$ cat src/rtl/hazard_pkg.sv
// Shared definitions for the register hazard scoreboard: latency encodings
// carried on issue_lat and the per-register scoreboard entry layout.
package hazard_pkg;

    // Latency encodings presented on issue_lat.
    localparam int LAT_VAR  = 0;   // variable latency, released by writeback
    localparam int LAT_ALU  = 1;   // single-cycle result, fully forwardable
    localparam int LAT_LOAD = 2;   // load: one bubble for an adjacent consumer
    localparam int LAT_MUL  = 4;   // fixed multi-cycle multiplier

    // Countdown field width inside an entry. It is fixed here so the struct
    // can live in the package; it must be at least the top-level LAT_W. The
    // upper bits stay zero when LAT_W is narrower and are trimmed away.
    localparam int SB_CNT_W = 16;

    typedef struct packed {
        logic                pending;
        logic                is_var;
        logic [SB_CNT_W-1:0] cnt;
    } sb_entry_t;

endpackage

$ cat src/rtl/sb_entry.sv
// One scoreboard entry: tracks whether a single architectural register has
// a result in flight, whether it is variable latency, and the cycles left
// before a fixed-latency result becomes forwardable.
module sb_entry
    import hazard_pkg::*;
#(
    parameter int LAT_W = 4
) (
    input  logic             clk,
    input  logic             rst,
    input  logic             issue_hit,   // EX instruction writes this register
    input  logic [LAT_W-1:0] issue_lat,
    input  logic             wb_hit,      // variable-latency writeback to this register
    output logic             pending,
    output logic             is_var
);

    sb_entry_t        entry;
    logic [LAT_W-1:0] lat_minus2;

    // Remaining scoreboard cycles once the bypass cycle has been accounted for.
    assign lat_minus2 = issue_lat - LAT_W'(2);

    // Entry update: reset, then issue (youngest writer wins), then countdown
    // or writeback release.
    // NOTE: sequential state uses non-blocking assignments so every entry
    // samples the same pre-edge values regardless of evaluation order.
    always_ff @(posedge clk) begin
        if (rst) begin
            entry <= '0;
        end else if (issue_hit) begin
            if (issue_lat == LAT_W'(LAT_VAR)) begin
                entry.pending <= 1'b1;
                entry.is_var  <= 1'b1;
                entry.cnt     <= '0;
            end else if (issue_lat > LAT_W'(LAT_LOAD)) begin
                entry.pending <= 1'b1;
                entry.is_var  <= 1'b0;
                entry.cnt     <= SB_CNT_W'(lat_minus2);
            end else begin
                // A fast writer supersedes any older in-flight result (WAW).
                entry <= '0;
            end
        end else if (entry.pending && !entry.is_var) begin
            entry.cnt <= entry.cnt - SB_CNT_W'(1);
            if (entry.cnt == SB_CNT_W'(1)) begin
                entry.pending <= 1'b0;
            end
        end else if (entry.pending && entry.is_var && wb_hit) begin
            entry.pending <= 1'b0;
            entry.is_var  <= 1'b0;
        end
    end

    assign pending = entry.pending;
    assign is_var  = entry.is_var;

endmodule

$ cat src/rtl/hazard_scoreboard.sv
// Decode-stage hazard scoreboard. Holds one entry per architectural register
// for results still in flight and raises a stall while any used source of
// the ID instruction cannot yet be forwarded. Also counts stalled cycles.
module hazard_scoreboard
    import hazard_pkg::*;
#(
    parameter int NREGS = 32,
    parameter int IDX_W = $clog2(NREGS),
    parameter int NSRC  = 2,
    parameter int LAT_W = 4,
    parameter int CNT_W = 32
) (
    input  logic                  clk,
    input  logic                  rst,
    input  logic                  issue_valid,
    input  logic                  issue_writes,
    input  logic [IDX_W-1:0]      issue_rd,
    input  logic [LAT_W-1:0]      issue_lat,
    input  logic                  wb_valid,
    input  logic [IDX_W-1:0]      wb_rd,
    input  logic [NSRC*IDX_W-1:0] src_idx,
    input  logic [NSRC-1:0]       src_used,
    output logic [NSRC-1:0]       src_stall,
    output logic                  load_use_stall,
    output logic [CNT_W-1:0]      stall_count
);

    // Every encodable index gets a slot so lookups never go out of range;
    // slots at or above NREGS (and register 0) read as never pending.
    localparam int NSLOT = 1 << IDX_W;

    logic [NSLOT-1:0] pending;
    logic [NSLOT-1:0] is_var;
    logic             issue_we;
    logic             issue_late;

    assign issue_we   = issue_valid && issue_writes && (issue_rd != '0);
    // The EX result is not forwardable next cycle unless it is a 1-cycle op.
    assign issue_late = issue_we &&
                        ((issue_lat == LAT_W'(LAT_VAR)) || (issue_lat >= LAT_W'(LAT_LOAD)));

    assign pending[0] = 1'b0;
    assign is_var[0]  = 1'b0;

    for (genvar r = 1; r < NSLOT; r++) begin : g_entry
        if (r < NREGS) begin : g_live
            sb_entry #(
                .LAT_W (LAT_W)
            ) u_entry (
                .clk       (clk),
                .rst       (rst),
                .issue_hit (issue_we && (issue_rd == IDX_W'(r))),
                .issue_lat (issue_lat),
                .wb_hit    (wb_valid && (wb_rd == IDX_W'(r))),
                .pending   (pending[r]),
                .is_var    (is_var[r])
            );
        end else begin : g_unused
            assign pending[r] = 1'b0;
            assign is_var[r]  = 1'b0;
        end
    end

    for (genvar k = 0; k < NSRC; k++) begin : g_src
        logic [IDX_W-1:0] src;
        logic             bypass_hit;
        logic             wb_fwd;

        assign src        = src_idx[k*IDX_W +: IDX_W];
        assign bypass_hit = issue_late && (issue_rd == src);
        // A same-cycle writeback of a variable-latency result is forwarded,
        // unless a younger writer in EX targets the same register.
        assign wb_fwd     = wb_valid && (wb_rd == src) && is_var[src] && !bypass_hit;
        assign src_stall[k] = src_used[k] && (src != '0) &&
                              (bypass_hit || pending[src]) && !wb_fwd;
    end

    assign load_use_stall = |src_stall;

    // Saturating count of cycles in which decode is held.
    always_ff @(posedge clk) begin
        if (rst) begin
            stall_count <= '0;
        end else if (load_use_stall && (stall_count != '1)) begin
            stall_count <= stall_count + CNT_W'(1);
        end
    end

endmodule

$ cat config.mk
export PLATFORM = asap7
export DESIGN_NAME = hazard_scoreboard
export DESIGN_NICKNAME = d
export VERILOG_FILES = /design/src/rtl/hazard_pkg.sv /design/src/rtl/sb_entry.sv /design/src/rtl/hazard_scoreboard.sv
export SDC_FILE = /design/constraint.sdc
export NUM_CORES = 1
export LEC_CHECK = 0
export BUFFER_PORTS_ARGS = -buffer_cell BUFx2_ASAP7_75t_R
export CORE_MARGIN = 1
export CORE_UTILIZATION = 42
export CORNER = TC
export DETAILED_ROUTE_END_ITERATION = 10
export HOLD_SLACK_MARGIN = 5.0
export SLEW_MARGIN = 5
export SYNTH_ARGS = -nofsm -noshare
export SYNTH_HDL_FRONTEND = slang
export SYNTH_HIERARCHICAL = 1
export SYNTH_MINIMUM_KEEP_SIZE = 0
export SYNTH_SLANG_ARGS = --single-unit
$ cat constraint.sdc
# times in ps, capacitances in fF
create_clock -name clk -period 717 [get_ports clk]
set_input_delay 107.55 -clock clk [delete_from_list [all_inputs] [get_ports clk]]
set_output_delay 107.55 -clock clk [all_outputs]
set_load 3 [all_outputs]
* Word-level counts from Yosys, hierarchy flattened
Index checks and enable logic that the tools add are counted.
Word-level totals: RAM bits 0, word-level logic and storage cells 858, memories kept 0, input bits 31, output and inout port bits 35, memory bits (read-only) 0, latch bits 0, bits in registers 590
Operators by class: shifts and indexed selects 0, equal/unequal tests 160, magnitude comparators 4, reductions and logical operators 371, divide/modulo/power cells 0, bitwise logic cells 0, add/sub/neg operators 33, mux-type cells 196, multipliers 0
Operators by type and width (number):
- $mux 18 | 33
- $eq 16x1->1 const B | 31
- $mux 16 | 31
- $sub 16x1->16 const B | 31
- $logic_and 1x1->1 | 173
- $eq 5x5->1 const B | 32
- $reduce_and 2->1 | 62
- $reduce_bool 2->1 | 62
- $mux 1 | 97
- $ne 3x2->1 const B | 31
- $reduce_bool 3->1 | 31
- $eq 5x4->1 const B | 16
- $mux 2 | 31
- $ne 2x1->1 const B | 31
- $eq 5x3->1 const B | 8
- $logic_not 1->1 | 35
- $add 32x1->32 const B | 1
- $ne 32x32->1 const B | 1
- $bmux 1 s5 | 4
- $eq 5x2->1 const B | 4
- $eq 5x5->1 | 4
- $reduce_bool 5->1 | 3
- $lt 5x6->1 const B | 2
- $eq 5x1->1 const B | 2
- other kinds (6) | 8

* Logic depth before layout (Yosys ltp)
Gate-level depths: netlist of the first run.
depth in word-level cells 10, mapped depth 13, gate-level depth less buffers 10

* By module
Netlist of the first run, hierarchy kept.
By module, submodules not included:
- sb_entry (g_entry[10].g_live.u_entry ...) | cells an instance 104, area an instance 14.245 µm², instances 30, seq. area each 5.249 µm²
- hazard_scoreboard | cells an instance 590, area an instance 62.227 µm², instances 1, seq. area each 9.331 µm²
- sb_entry (g_entry[9].g_live.u_entry) | cells an instance 103, area an instance 14.463 µm², instances 1, seq. area each 5.249 µm²

* Least setup slack after synthesis of the first run
No wires, ideal clock.
kind input-to-output, start input src_idx[0], end output load_use_stall, stages 9, arrival time 358.3 ps, path slack 251.1 ps, path buffers 2, required time 609.4 ps, path through BUFx2 -> INVx2 -> BUFx2 -> OA211x2 -> OAI21x1 -> AND4x1 -> AO221x1 -> AO31x2 -> OAI21x1
Between the ends: longest elaborated chain between the ends 7, elaborated cells on any way between the ends 18, those cells by class 2 x eq/ne; 4 x mux; 12 x reduce/logical
Ends and longest elaborated chain:
- start, declared | line hazard_scoreboard.sv:21 | input logic [NSRC*IDX_W-1:0] src_idx,
- $bmux 1 s5 (tied with other cells) | line hazard_scoreboard.sv:73 | assign wb_fwd = wb_valid && (wb_rd == src) && is_var[src] && !bypass_hit;
- $mux 1 (implied by the code) (tied with other cells) | line hazard_scoreboard.sv:73
- $logic_and 1x1->1 / $logic_not 1->1 (equally long branches) | line hazard_scoreboard.sv:73
- $logic_and 1x1->1 | line hazard_scoreboard.sv:73
- $logic_not 1->1 | line hazard_scoreboard.sv:75 | (bypass_hit || pending[src]) && !wb_fwd;
- $logic_and 1x1->1 (*) | line hazard_scoreboard.sv:75
- $reduce_or 2->1 (*) | line hazard_scoreboard.sv:78 | assign load_use_stall = |src_stall;
- end, declared | line hazard_scoreboard.sv:24 | output logic load_use_stall,
Mark *: on every way between the ends. The rest lies on a longest branch, timed or not. The select of a mux whose other input is x is not followed.

* Final worst setup path of the first run
start input src_idx[5], end output load_use_stall
The elaborated chain is that of the path after synthesis.

==> results of run 1 <==
[state kept, by name, summed over array words and instances (netlist names)]
signal	cells
g_entry.g_live.u_entry/pending	31
stall_count	32
g_entry.g_live.u_entry/is_var	31
g_entry.g_live.u_entry/entry	496
[routing by layer]
layer	wire [um]	vias to the layer above
M5	318	0
M7	0	-
M3	4680	1177
M2	4310	18600
M1	-	13400
M6	0	0
M4	573	138
[worst register-to-register path: cells and delay by family (launching register included)]
kind	cells	stage delay, ps
AOI/OAI and AO/OA	4	142
buffers and inverters	1	53
DFF	1	66
and+or+nand+nor	5	250
[final timing paths]
kind | startpoint | end | slack, ps | depth (start not counted)
setup / recovery | src_idx[5] | load_use_stall | 115 | 9
hold / removal | rst | stall_count[20]$_SDFFE_PP0P_ | 60 | 2
setup reg to reg | stall_count[0]$_SDFFE_PP0P_ | stall_count[5]$_SDFFE_PP0P_ | 198 | 10
hold reg to reg | stall_count[24]$_SDFFE_PP0P_ | stall_count[24]$_SDFFE_PP0P_ | 62 | 1
[area by class of cell]
type / count / area, um2
fill: 5804 / 671
clock buffer: 55 / 13.7
multi-input combinational: 2716 / 305
timing repair buffer: 77 / 6.31
inverter: 399 / 17.9
clock inverter: 5 / 0.700
sequential: 590 / 172
tap: 321 / 9.36
[layout by cell type, fill, tap and decap left out, drive strengths merged, types with 132 or more instances in the layout]
cell type,instances
DFFHQN,590
AND2,480
INV,403
XNOR2,353
AND3,299
AND4,273
OA211,240
AO21,181
OA21,172
NOR2,142
BUF,132
[cell families after synthesis]
family | synth area share, %
buffers and inverters | 5.39
xor gates and xnor gates | 12.4
AOI/OAI and AO/OA | 16.8
DFF | 34.1
and+or+nand+nor | 31.3
[power breakdown]
part | total [mW] | internal (mW) | switching, mW
combinational | 0.168 | 0.0731 | 0.0940
clock | 0.752 | 0.399 | 0.353
sequential | 1.00 | 0.991 | 0.00933
==> metrics.md, run 1 <==
| Metric | Value |
|---|---|
| Critical path class | `in2out` |
| Endpoint class of the critical path | `output port` |
| Initial drt markers | `890` |
| Grt peak-use layer | `M2` |
| Post-CTS Setup Inserts | `0` |
| Leak | `about 570 nW` |
| DP Worst Slack | `approximately 110 ps` |
| Share of cells above drive strength 1 | `43.3%` |
| Worst skew pair latency | `around 100 ps` |
| H-tree Lvls | `2` |
| Status | `complete, no violations` |
| Clock root cell | `BUFx8` |
| Achievable Freq | `approximately 1.7 GHz` |
| Worst path top cell family by delay | `compound AO/OA/AOI/OAI gates` |
| Hpwl dp | `about 6700 um` |
| Largest net degree at the start of global routing | `roughly 170` |
| Seq/Total Area, Yosys | `34.1%` |
| Final cell count without fillers | `around 4.2k` |
| Vias in the first global route | `between 30k and 40k` |
| DRT antenna net count | `0` |
| Unique masters post-synth | `between 40 and 50` |
| # IOs | `66` |
| Main synth FF type | `DFFHQNx1` |
| Maxcap violations | `0` |
| Final period util | `around 84%` |
| Avg Inst Size Synth | `roughly 0.13 um2` |
| Final nets | `approximately 3.9k` |
| Worst slew pin tran | `roughly 280 ps` |
| Final setup violation count | `0` |
| Number of synthesized register bits | `590` |
| # diodes | `0` |
| Via density | `about 8.0` |
| Most frequent cells after synthesis | `DFFHQNx1, AND2x2, INVx1` |
| Cell Area, Placed | `roughly 510 um2` |
| Core outline area | `1200 um2` |
| Post-cts resize count | `0` |
| Power Total | `~1.9 mW` |
| Clock skew | `roughly 11 ps` |
| WL/cell | `between 2 and 2.5 um` |
| Initial Utilization | `a little over two fifths` |
| Cts hold-fix bufs | `0` |
| Die ar. | `~1300 um2` |
| Count leader, synth | `DFFHQNx1` |
| RSZ-0062 raised after global routing | `no` |
| Yosys top cell by area | `DFFHQNx1` |
| GRT Util Overall | `under 10%` |
| Setup WS post-layout | `around 120 ps` |
| Fin Hold WS | `about 60 ps` |
| M2 global-route usage | `21.4%` |
| Gr ovfl total | `0` |
| Die width | `about 37 um` |
| Req. time, crit path | `609 ps` |
| Routing usage on M4 | `approximately 1.4%` |
| Crit Path Max Fanout | `22` |
| Syn nets | `3844` |
| Largest cells by area after synthesis | `DFFHQNx1, XNOR2x2, AND2x2` |
| CP max-delay cell | `INVx1` |
| Power per cell area | `3660 nW/um2` |
| GR Util M3 | `between 10% and 20%` |
| Placed Instances | `~4.1k` |
| Util after Layout | `~44%` |
| Initial DRT Pass Iterations | `6` |
| Worst Hold Class | `in2reg` |
| Vias post-DR | `about 33k` |
| Layout Cell Area excl Fill | `~520 um2` |
| WP buf/inv | `3` |
| Crit-path cells | `BUFx2 -> INVx1 -> OA211x2 -> OR4x1 -> AO22x1 -> AND4x1 -> AO22x1 -> OAI21x1 -> BUFx2` |
| RePlAce Congestion | `~0.58` |
| First-pass GRT wire length | `15500 um` |
| Max stage delay on crit path | `73 ps` |
| DIE HEIGHT | `around 37 um` |
| P&R area growth vs syn | `4.14%` |
| DRC viols | `0` |
| Crit start category | `input port` |
| Bufs on Longest Clock Path | `3` |
| I/O Buffers | `65` |
| Synth Instances | `around 3.8k` |
| TritonCTS clock tree | `built` |
| Clock Sinks | `590` |
| Relative slew slack | `12.2%` |
| Final slew viol count | `0` |
| Peak supply drop | `roughly 2.3 mV` |
| TritonCTS buffer count | `36` |
| Async set or reset register ratio after synthesis | `0%` |
| Final setup TNS | `0 ps` |
| Final hold violations | `0` |
| Synth Cell Area | `roughly 500 um2` |
| Final WL | `approximately 9900 um` |
| Data arrival, critical path | `a little under 500 ps` |
| Row cnt | `between 100 and 150` |
| Minimum clock period | `around 600 ps` |
| CTS clk-pin slew, worst paths | `roughly 16 ps` |
| Yosys warnings | `63` |
| Top-area cell type share of the netlist area | `between 30% and 40%` |
(Power assumes the default switching activity.)
==> run 2, diff against run 1 <==
clock period = 489 ps   (was 717 ps; I/O delays follow)
==> run 2 against run 1 <==
Net effect: power increased by 50%; critical path depth is 1 higher; sequential power up 47%; register-to-register slack worse by 150 ps; non-clock buffer count increased by 96; combinational power is 52% higher; global-route usage up 0.15 points; via count is 1.6% higher; worst setup slack worse by 110 ps; cell count grew 2.4%.
==> metrics.md, run 2 (synthesis gave the netlist of run 1 again) <==
| Metric | Value |
|---|---|
| Die width | `roughly 37 um` |
| RePlAce Congestion | `~0.59` |
| Final cell count without fillers | `~4.3k` |
| Critical path class | `reg2out` |
| Clock skew | `between 10 and 15 ps` |
| Power per cell area | `approximately 5400 nW/um2` |
| RSZ-0062 raised after global routing | `yes` |
| Share of cells above drive strength 1 | `a little under half` |
| Commonest cells after routing, fill and taps aside | `DFFHQNx1, AND2x2, INVx1` |
| Via density | `about 8` |
| Endpoint class of the critical path | `output port` |
| CP max-delay cell | `DFFHQNx1` |
| Most used cell, CP | `OAI21x1` |
| Hold path start | `rst` |
| I/O Buffers | `65` |
| Vias in the first global route | `just over 30k` |
| Clock Sinks | `between 500 and 600` |
| Relative slew slack | `25.3%` |
| Worst Hold Class | `in2reg` |
| Initial DRT Pass Iterations | `6` |
| Data arrival, critical path | `around 400 ps` |
| Critical Path Source | `g_entry[4].g_live.u_entry/is_var$_SDFFE_PP0P_` |
| DRC viols | `0` |
| Die ar. | `roughly 1300 um2` |
| Max FFs per register | `just under 500` |
| Placed Instances | `4147` |
| Vias post-DR | `33.9k` |
| Status | `complete, no violations` |
| Max stage delay on crit path | `~53 ps` |
| FF+latch area | `about 170 um2` |
| P&R area growth vs syn | `6.19%` |
| Leak | `just under 600 nW` |
| Gr ovfl total | `0` |
| Crit-path cells | `BUFx6f -> INVx2 -> INVx1 -> OA211x2 -> OAI21x1 -> AND4x1 -> AO221x1 -> AO31x2 -> OAI21x1 -> BUFx3` |
| Core outline area | `between 1000 and 1500 um2` |
| Final setup violation count | `0` |
| Crit Path Max Fanout | `9` |
| GRT Util Overall | `around 9%` |
| Commonest non-fill, non-tap cell in the layout | `DFFHQNx1` |
| Most flops, register | `g_entry.g_live.u_entry/entry` |
| Largest regs | `g_entry.g_live.u_entry/entry x496, stall_count x32` |
| TritonCTS clock tree | `built` |
| # IOs | `66` |
| DIE HEIGHT | `36.6 um` |
| Final hold violations | `0` |
| Fillers | `about 5.9k` |
| Clock root cell | `BUFx8` |
| Bufs on Longest Clock Path | `3` |
| Setup WS post-layout | `about 8.7 ps` |
| WL/cell | `~2.4 um` |
| DRT antenna net count | `0` |
| Crit start category | `flop` |
| Row cnt | `~130` |
| Hpwl dp | `~6800 um` |
| Worst r2r src | `stall_count[20]$_SDFFE_PP0P_` |
| Largest net degree at the start of global routing | `94` |
| Minimum clock period | `480 ps` |
| Multi-input gate area | `between 300 and 400 um2` |
| Maxcap violations | `0` |
| Final WL | `roughly 10000 um` |
| Initial drt markers | `between 700 and 800` |
| # diodes | `0` |
| Worst skew pair latency | `~100 ps` |
| H-tree Lvls | `2` |
| Final slew viol count | `0` |
| Achievable Freq | `~2.1 GHz` |
| First-pass GRT wire length | `between 15000 and 20000 um` |
| Final period util | `98.2%` |
| Initial Utilization | `around 42%` |
| Peak supply drop | `~2.5 mV` |
| Worst path top cell family by delay | `compound AO/OA/AOI/OAI gates` |
| DP Worst Slack | `about 18 ps` |
| CTS clk-pin slew, worst paths | `between 15 and 20 ps` |
| Worst slew pin tran | `239 ps` |
| WP buf/inv | `4` |
| TritonCTS buffer count | `36` |
| Util after Layout | `44.7%` |
| Final nets | `3947` |
| Req. time, crit path | `roughly 420 ps` |
[run 2: per-layer routing]
layer / global-route usage, % / wire (um)
M2: 21.9 / 4420
M3: 17.5 / 4800
M4: 1.46 / 623
M5: 1.71 / 264
M6: 0 / 0
M7: 0 / 0
[run 2: final timing paths]
path                                                   end  slack (ps)  cells past startpoint
max reg2reg                   stall_count[27]$_SDFFE_PP0P_          46                     10
min reg2reg                   stall_count[24]$_SDFFE_PP0P_          63                      1
max                                         load_use_stall           9                     10
min          g_entry[9].g_live.u_entry/is_var$_SDFFE_PP0P_          22                      2
[run 2: timing repair]
item	4_1_cts	5_1_grt
endpoints found under the setup margin	3	3
endpoints found under the hold margin	0	0
pin swaps	1	4
gates resized for setup	64	4
hold buffers	0	0
setup buffers	44	8
cloned	0	0
[run 2: metrics by stage]
stage          instance area, um2  setup TNS (ps)  hold WS, ps  total power [mW]
2_1_floorplan                 504               0         56.7              1.71
3_3_place_gp                  514               0         62.6              1.77
3_5_place_dp                  514               0         62.4              1.77
4_1_cts                       534               0         11.4              2.89
5_1_grt                       535           -13.5         16.8              2.94
6_report                      535               0         22.2              2.87
[run 2: layout make-up]
type | count | share of cell area, %
multi-input combinational | 2716 | 56.9
sequential | 590 | 32.2
inverter | 399 | 3.45
timing repair buffer | 173 | 2.81
clock buffer | 57 | 2.73
tap | 321 | 1.75
clock inverter | 6 | 0.0872
[run 2: power breakdown]
group / switching (mW) / internal, mW
clock: 0.521 / 0.628
combinational: 0.142 / 0.114
sequential: 0.0136 / 1.45
